<file path="config.mk">
export PLATFORM = ihp-sg13g2
export DESIGN_NAME = minterm_scanner
export DESIGN_NICKNAME = d
export VERILOG_FILES = /design/src/rtl/minterm_scanner.sv
export SDC_FILE = /design/constraint.sdc
export NUM_CORES = 1
export LEC_CHECK = 0
export BUFFER_PORTS_ARGS = -buffer_cell sg13g2_buf_4
export CORE_MARGIN = 24
export CORE_UTILIZATION = 51
export DETAILED_ROUTE_END_ITERATION = 12
export GPL_TIMING_DRIVEN = 0
export PLACE_DENSITY = 0.73
export SLEW_MARGIN = 10
export SYNTH_ARGS = -nofsm -noshare
export SYNTH_HDL_FRONTEND = slang
export SYNTH_SLANG_ARGS = --single-unit
</file>
<file path="constraint.sdc">
create_clock -name clk -period 3.4 [get_ports clk]
set_clock_uncertainty 0.2 [all_clocks]
set_input_delay 0.34 -clock clk [delete_from_list [all_inputs] [get_ports clk]]
set_output_delay 0.34 -clock clk [all_outputs]
set_load 0.02 [all_outputs]
</file>
<file path="src/rtl/minterm_scanner.sv">
// Steps vec through codes 0..15, holding each SETTLE+1 cycles, captures f_in into tt and
// compares the completed truth table against EXPECT. All outputs are registered.
module minterm_scanner #(
  parameter int          SETTLE = 1,
  parameter logic [15:0] EXPECT = 16'hB0A0
) (
  input  logic        clk,
  input  logic        rst_n,
  input  logic        start,
  input  logic        abort,
  input  logic        f_in,
  output logic [3:0]  vec,
  output logic        busy,
  output logic        done,
  output logic [15:0] tt,
  output logic [4:0]  ones,
  output logic        mismatch
);

  typedef enum logic [1:0] {IDLE, SCAN, FIN} state_t;

  localparam logic [3:0] LP_SETTLE = 4'(SETTLE);

  state_t      r_state;
  logic [3:0]  r_cnt;
  logic [15:0] w_tt_next;

  // Table as it will look after the current sample; mismatch must see the final bit.
  always_comb begin
    w_tt_next      = tt;
    w_tt_next[vec] = f_in;
  end

  always_ff @(posedge clk or negedge rst_n) begin
    if (!rst_n) begin
      r_state  <= IDLE;
      r_cnt    <= 4'd0;
      vec      <= 4'd0;
      busy     <= 1'b0;
      done     <= 1'b0;
      tt       <= 16'd0;
      ones     <= 5'd0;
      mismatch <= 1'b0;
    end else begin
      done <= 1'b0;
      case (r_state)
        IDLE: begin
          if (start && !abort) begin
            r_state  <= SCAN;
            busy     <= 1'b1;
            tt       <= 16'd0;
            ones     <= 5'd0;
            mismatch <= 1'b0;
            r_cnt    <= 4'd0;
            vec      <= 4'd0;
          end
        end
        SCAN: begin
          if (abort) begin
            r_state  <= IDLE;
            busy     <= 1'b0;
            mismatch <= 1'b0;
          end else if (r_cnt == LP_SETTLE) begin
            r_cnt <= 4'd0;
            tt    <= w_tt_next;
            ones  <= ones + {4'd0, f_in};
            if (vec == 4'd15) begin
              r_state  <= FIN;
              busy     <= 1'b0;
              done     <= 1'b1;
              mismatch <= (w_tt_next != EXPECT);
            end else begin
              vec <= vec + 4'd1;
            end
          end else begin
            r_cnt <= r_cnt + 4'd1;
          end
        end
        FIN: begin
          r_state <= IDLE;
        end
        default: r_state <= IDLE;
      endcase
    end
  end

endmodule

</file>
==> results of run 1 <==
flip-flops by register name, summed over array words and instances, names as in the netlist:
name and flops:
done 1, r_cnt 4, vec 4, ones 5
busy 1, tt 16, mismatch 1, r_state 2
power groups by stage:
| stage | logic (mW) | clock network, mW | registers [mW] |
|---|---|---|---|
| 2_1_floorplan | 0.131 | 0 | 0.668 |
| 4_1_cts | 0.248 | 0.206 | 0.645 |
| 3_3_place_gp | 0.230 | 0 | 0.653 |
| 3_5_place_dp | 0.247 | 0 | 0.652 |
| 5_1_grt | 0.270 | 0.224 | 0.650 |
| 6_report | 0.247 | 0.201 | 0.645 |
stage by stage:
step	setup slack [ns]	total power [mW]	hold slack, ns
after floorplan	2.00	0.799	0.104
after global placement	1.85	0.883	0.103
final	1.71	1.09	0.0637
after CTS	1.72	1.10	0.0566
after detailed placement	1.62	0.899	0.107
after global routing	1.60	1.14	0.0451
synth_stat cells, drive strengths merged:
| cell | n | area share |
|---|---|---|
| and3 | 5 | 0.019 |
| dfrbpq | 34 | 0.50 |
| nor2 | 17 | 0.038 |
| o21ai | 7 | 0.019 |
| nor3 | 3 | 0.0082 |
| nand2 | 20 | 0.045 |
| nand2b | 6 | 0.018 |
| or3 | 1 | 0.0038 |
| inv | 19 | 0.031 |
| nor2b | 5 | 0.018 |
| and2 | 4 | 0.012 |
| a22oi | 15 | 0.049 |
| buf | 8 | 0.025 |
| mux2 | 11 | 0.060 |
| a21oi | 13 | 0.037 |
| nand3 | 3 | 0.0082 |
| nor4 | 7 | 0.033 |
| a21o | 7 | 0.027 |
| nand4 | 4 | 0.013 |
| xor2 | 5 | 0.022 |
| xnor2 | 2 | 0.0088 |
cell families (layout without fill, tap and decap cells):
kind of cell	after synthesis	in the layout
and+or+nand+nor	75	75
muxes	11	11
buffers and inverters	27	85
xor gates and xnor gates	7	7
DFF	34	34
AOI/OAI and AO/OA	42	42
routing by layer:
layer | GRT usage | vias to the layer above | wire (um)
Metal1 | - | 810 | -
Metal2 | 0.143 | 715 | 3320
Metal3 | 0.0961 | 32 | 3050
Metal4 | 0.000573 | 0 | 163
Metal5 | 0 | - | 0
worst paths after layout:
check | start | end | slack (ns) | cells past startpoint
min in group asynchronous | rst_n | vec[0] | 0.29 | 2
worst max-delay path | r_cnt[0] | tt[8] | 1.71 | 9
worst min register to register | busy | busy | 0.12 | 1
max in group asynchronous | rst_n | ones[4] | 2.13 | 4
worst max register to register | r_cnt[0] | tt[8] | 1.71 | 9
worst min-delay path | abort | r_state[1] | 0.06 | 2
area by class of cell:
| cell class | count | area [um^2] | share of cell area |
|---|---|---|---|
| inverters | 19 | 103 | 0.0258 |
| flip-flops and latches | 34 | 1670 | 0.415 |
| repair buffers | 43 | 537 | 0.134 |
| clock buffers | 9 | 131 | 0.0326 |
| clock inverters | 6 | 32.7 | 0.00814 |
| multi-input cells | 135 | 1460 | 0.363 |
| plain buffers | 8 | 83.5 | 0.0208 |
==> parameters.txt, run 1 <==
Parameter                              Value

Floorplan
  Number of tapcells ... 0
  Die Footprint ... ~17,000 um^2
  Placeable core region ... 6060 um^2
  Cell row count ... 20
  Top Ports ... 33
  Die X-Extent ... 129 um
  DIE HEIGHT ... about 130 um
  Starting density of the core ... 0.546

Critical path
  Data arrival time at the worst-slack endpoint ... ~1.6 ns
  Critical path's slowest cell ... sg13g2_dfrbpq_1
  Required time of the critical path ... around 3.3 ns
  Setup Crit Path Kind ... flop to flop
  CP top delay family ... buffers and inverters
  Critical path peak fanout ... 8
  Element type at the critical path end ... flop
  Critical path cell sequence ... nand2b_1 -> nor3_1 -> o21ai_1 -> buf_2 -> buf_1 -> buf_2 -> buf_1 -> a22oi_1 -> inv_1
  Buffers and inverters on the worst path ... 5
  Crit start category ... flop
  Max stage delay on crit path ... 0.24 ns

Layout
  Layout Utilization ... 0.662
  Number of antenna repair diodes ... 0
  Final std cell area, no fill ... around 4000 um^2
  Count of filler cells inserted in the layout ... about 320
  Most common cell after layout, fill and taps aside ... sg13g2_buf_4
  Fraction of layout cells with a size suffix above 1 ... 0.228
  Final Net Count ... ~260
  Area growth from synthesis to layout ... 21.2%
  Non-filler cells in the finished layout ... approximately 250
  Most frequent cells in the layout ... sg13g2_buf_4, sg13g2_dfrbpq_1, sg13g2_inv_1

Logic synthesis
  Cell area after technology mapping ... between 3000 and 4000 um^2
  Instance count of the mapped netlist ... around 200
  Portion of the post-synthesis area used by sequential elements ... 0.503
  Compound-Gate Fraction of Synth Area ... 0.133
  Parity-gate share of the synthesized area counting xor and xnor cells ... 0.0307
  Simple-gate area share of the yosys netlist ... 0.217
  Unique cell type count in the Yosys netlist ... 30
  Multiplexer share of the synthesized area ... 0.0603
  Synth warn ... 1
  Mean instance size in the synthesized netlist ... 16.9 um^2
  Synthesized net count ... about 200
  Dominant combinational cell family by area after synthesis ... simple AND/OR/NAND/NOR gates
  Synthesis-stage register bit count ... 34

Power
  Part of the power in the clock network ... 0.184
  Power share of the combinational group ... 0.226
  Internal power summed over all cells ... ~820 uW
  Static leakage ... between 100 and 150 nW
  Sw Pwr ... 276 uW
  Pwr Density ... between 200 and 300 nW/um^2
  Sw frac ... 0.252
  Sequential Power Share ... 0.590
  VDD IR-drop max ... 0.00264 V

Route
  TritonRoute pass-1 iters ... 4
  Overall routed net length ... between 6000 and 7000 um
  Via count normalized by instance count ... approximately 6.1
  Routed wire length per instance ... ~26 um
  Drc violations ... 0
  Violation count after the first detailed-routing iteration ... between 100 and 150
  Post-detailed-route count of antenna-violating nets ... 0
  Via count of the routed design ... about 1.6k

Global route
  Overall routing resource usage ... 0.0585
  Maximum number of pins on one net before global-route repair ... 9
  Via count of the first global-routing pass ... between 1.5k and 2k
  Total congestion overflow ... 0
  Antenna violations before repair ... 0
  First-pass GRT wire length ... between 10,000 and 15,000 um

Clock network
  CTS Root Buffer Type ... sg13g2_buf_4
  CTS Hold Bufs ... 0
  Cells resized by post-CTS repair ... 0
  Post-CTS repair timing setup buffer count ... 0
  Number of CTS-inserted buffers ... 9
  CTS clk-pin slew, worst paths ... 0.04 ns
  Maximum clock path buffer count ... 2
  TritonCTS clock tree ... built
  CTS H-Tree Depth ... 3
  # clock sinks ... 34
  Clock latency of the later-clocked register in the worst-skew pair ... around 0.22 ns

Timing
  Final critical delay including setup and external delays ... 1.69 ns
  # setup viols final ... 0
  Number of pins with negative max-slew slack in the final report ... 0
  RSZ-0062 raised after global routing ... false
  Max Freq ... 0.593 GHz
  Post-route fraction of the period consumed by the critical path ... 0.496
  Total negative setup slack ... 0 ns
  Slew of the pin with the lowest slew margin ... between 0.2 and 0.25 ns
  Normalized max-slew margin ... 0.904
  Number of hold-slack violations in the final timing report ... 0
  Max-fanout violation count ... 0

Placed design
  Inst Count DP ... 239
  HPWL Detailed ... just over 5000 um
  Count of input and output buffers ... 31
  Placer Congestion ... 0.519
  Instance area at placement ... between 3000 and 4000 um^2

Run
  Max-cap violation count ... 0

Min path
  Worst hold path class ... input port to flop

Outcome
  Status ... finished clean
(Power assumes the default switching activity.)
==> inputs of run 2 (changes only) <==
--- a/config.mk
+++ b/config.mk
@@ -5,12 +5,13 @@
 export SDC_FILE = /design/constraint.sdc
 export NUM_CORES = 1
 export LEC_CHECK = 0
+export ABC_AREA = 1
 export BUFFER_PORTS_ARGS = -buffer_cell sg13g2_buf_4
 export CORE_MARGIN = 24
 export CORE_UTILIZATION = 51
 export DETAILED_ROUTE_END_ITERATION = 12
 export GPL_TIMING_DRIVEN = 0
-export PLACE_DENSITY = 0.73
+export PLACE_DENSITY = 0.72
 export SLEW_MARGIN = 10
 export SYNTH_ARGS = -nofsm -noshare
 export SYNTH_HDL_FRONTEND = slang
==> constraint.sdc (replaced) <==
create_clock -name clk -period 1.74 [get_ports clk]
set_clock_uncertainty 0.2 [all_clocks]
set_input_delay 0.174 -clock clk [delete_from_list [all_inputs] [get_ports clk]]
set_output_delay 0.174 -clock clk [all_outputs]
set_load 0.02 [all_outputs]
==> parameters.txt, run 2 <==
Parameter                              Value

Outcome
  Status ... finished clean

Layout
  Most frequent cells in the layout ... sg13g2_nand2_1, sg13g2_buf_4, sg13g2_inv_1
  Final Net Count ... ~310
  Count of filler cells inserted in the layout ... roughly 350
  Area growth from synthesis to layout ... 20.8%
  Registers with the most flip-flops ... tt x16, ones x5
  Layout Utilization ... 0.639
  Flip-flop count of the largest register, all copies and words added ... 16
  Most common cell after layout, fill and taps aside ... sg13g2_nand2_1
  Largest register by flop count ... tt
  Fraction of layout cells with a size suffix above 1 ... 0.219
  Flip-flop and latch area ... approximately 1700 um^2
  Multi-input logic area ... roughly 1500 um^2
  Number of antenna repair diodes ... 0

Critical path
  Critical path's slowest cell ... sg13g2_dfrbpq_1
  Buffers and inverters on the worst path ... 3
  Setup Crit Path Kind ... flop to flop
  Critical path peak fanout ... 8
  Data arrival time at the worst-slack endpoint ... 1.37 ns
  CP top delay family ... simple AND/OR/NAND/NOR gates
  Element type at the critical path end ... flop
  Critical path cell sequence ... nor2_2 -> nand3b_1 -> nand2_2 -> nand2_2 -> inv_2 -> buf_8 -> buf_1 -> nand3_1 -> o21ai_1
  Most prevalent standard cell on the critical path ... sg13g2_nand2_2
  Max stage delay on crit path ... 0.20 ns
  Required time of the critical path ... between 1.5 and 2 ns
  Crit start category ... flop

Logic synthesis
  Instance count of the mapped netlist ... 252
  Yosys top cell by area ... sg13g2_dfrbpq_1
  Cell types occupying the most area after synthesis ... sg13g2_dfrbpq_1, sg13g2_nand2_1, sg13g2_o21ai_1, sg13g2_inv_1, sg13g2_nor2_1
  Mean instance size in the synthesized netlist ... around 14 um^2
  Synthesized net count ... around 260
  Unique cell type count in the Yosys netlist ... 24
  Most common cell in the netlist ... sg13g2_nand2_1
  Top flip-flop cell by instance count after synthesis ... sg13g2_dfrbpq_1
  Synthesis-stage register bit count ... 34
  Top-area cell type share of the netlist area ... 0.483
  Cell area after technology mapping ... approximately 3400 um^2
  Synth warn ... 1
  Portion of the post-synthesis area used by sequential elements ... 0.483
  Ranking of synthesized cells by instance count ... sg13g2_nand2_1, sg13g2_dfrbpq_1, sg13g2_inv_1

Floorplan
  Number of tapcells ... 0
  Die Footprint ... 17,000 um^2
  Starting density of the core ... 0.529
  Top Ports ... 33
  Placeable core region ... 6520 um^2
  DIE HEIGHT ... about 130 um
  Cell row count ... 21
  Die X-Extent ... between 100 and 150 um

Power
  Static leakage ... approximately 170 nW
  Pwr Density ... approximately 520 nW/um^2
  VDD IR-drop max ... ~0.0042 V
  Overall Power ... about 2.2 mW

Route
  Via count normalized by instance count ... 5.58
  Via count of the routed design ... between 1.5k and 2k
  Routed wire length on Metal4 ... between 100 and 150 um
  Drc violations ... 0
  Highest metal layer with signal wires ... Metal4
  Post-detailed-route count of antenna-violating nets ... 0
  Routed length on Metal3 ... 3010 um
  TritonRoute pass-1 iters ... 4
  Metal2 Routed Length ... 3540 um
  Routed wire length per instance ... about 22 um
  Violation count after the first detailed-routing iteration ... between 90 and 100
  Overall routed net length ... ~6700 um

Timing
  Minimum setup slack in the final design ... 0.260 ns
  Max Freq ... just under 0.7 GHz
  Number of pins with negative max-slew slack in the final report ... 0
  Slew of the pin with the lowest slew margin ... roughly 0.24 ns
  Max-fanout violation count ... 0
  # setup viols final ... 0
  RSZ-0062 raised after global routing ... false
  Post-route fraction of the period consumed by the critical path ... 0.850
  Total negative setup slack ... 0 ns
  Final critical delay including setup and external delays ... between 1 and 1.5 ns
  Number of hold-slack violations in the final timing report ... 0
  Normalized max-slew margin ... 0.906

Clock network
  Post-CTS repair timing setup buffer count ... 0
  CTS Root Buffer Type ... sg13g2_buf_4
  TritonCTS clock tree ... built
  Maximum clock path buffer count ... 2
  # clock sinks ... 34
  CTS H-Tree Depth ... 3
  Clock latency of the later-clocked register in the worst-skew pair ... 0.22 ns
  Number of CTS-inserted buffers ... 9
  CTS clk-pin slew, worst paths ... ~0.040 ns

Global route
  Overall routing resource usage ... 0.0556
  Via count of the first global-routing pass ... between 1.5k and 2k
  First-pass GRT wire length ... about 11,000 um
  Maximum number of pins on one net before global-route repair ... 9
  Total congestion overflow ... 0
  Antenna violations before repair ... 0

Placed design
  HPWL Detailed ... approximately 5300 um
  Count of input and output buffers ... 32
  Post-placement worst setup slack ... 0.253 ns
  Placer Congestion ... between 0.4 and 0.5

Min path
  Worst hold path class ... input port to flop

Run
  Max-cap violation count ... 0
## run 2: cell types whose count changed after synthesis, moves of 11 or more
cell            change
sg13g2_nand3_1     +15
sg13g2_nand2_1     +55
sg13g2_mux2_1      -11
sg13g2_a22oi_1     -15
sg13g2_inv_1       +12
sg13g2_o21ai_1     +13
## run 2: per-layer routing
metal   global-route usage  vias up
Metal1                   -      931
Metal2               0.139      771
Metal3              0.0889       28
Metal4                   0        0
Metal5                   0        -
## run 2: logic make-up after synthesis
group           share of synthesized area
flops                               0.483
buf+inv                            0.0732
compound gates                     0.0737
simple gates                        0.365
xor+xnor                          0.00421
## run 2: per-stage QoR
| step | hold slack (ns) | instance area, um^2 | instances |
|---|---|---|---|
| 6_report | 0.00864 | 4160 | 310 |
| 5_1_grt | 0.00737 | 4160 | 310 |
| 2_1_floorplan | 0.0710 | 3450 | 252 |
| 3_3_place_gp | 0.0953 | 3910 | 284 |
| 3_5_place_dp | 0.0962 | 3980 | 294 |
| 4_1_cts | 0.00665 | 4160 | 310 |
## run 2: area by class of cell
cell class | instances | share of cell area
flip-flops and latches | 34 | 0.400
multi-input cells | 180 | 0.367
repair buffers | 43 | 0.133
inverters | 34 | 0.0458
clock buffers | 9 | 0.0314
plain buffers | 4 | 0.0148
clock inverters | 6 | 0.00785
## run 2: timing repair
| item | 4_1_cts | 5_1_grt |
|---|---|---|
| setup endpoints to repair | 0 | 0 |
| hold buffers | 1 | 0 |
| gates resized for setup | 0 | 0 |
| hold endpoints to repair | 1 | 0 |
## run 2: tightest hold or removal path, delay by kind of cell
kind          cells  cell delay, ns
buf+inv           1            0.06
simple gates      2            0.16
## run 2: worst paths after layout
kind	start	endpoint	slack [ns]	cells after the start
max reg2reg	r_state[0]	ones[4]	0.26	9
min	start	r_state[0]	0.009	3
min in group asynchronous	rst_n	tt[8]	0.31	2
max	r_state[0]	ones[4]	0.26	9
min reg2reg	mismatch	mismatch	0.10	2
max in group asynchronous	rst_n	done	0.49	4
## run 2: power breakdown
part,switching [mW],internal (mW)
combinational,0.325,0.192
sequential,0.0716,1.20
clock,0.192,0.200
total,0.589,1.60
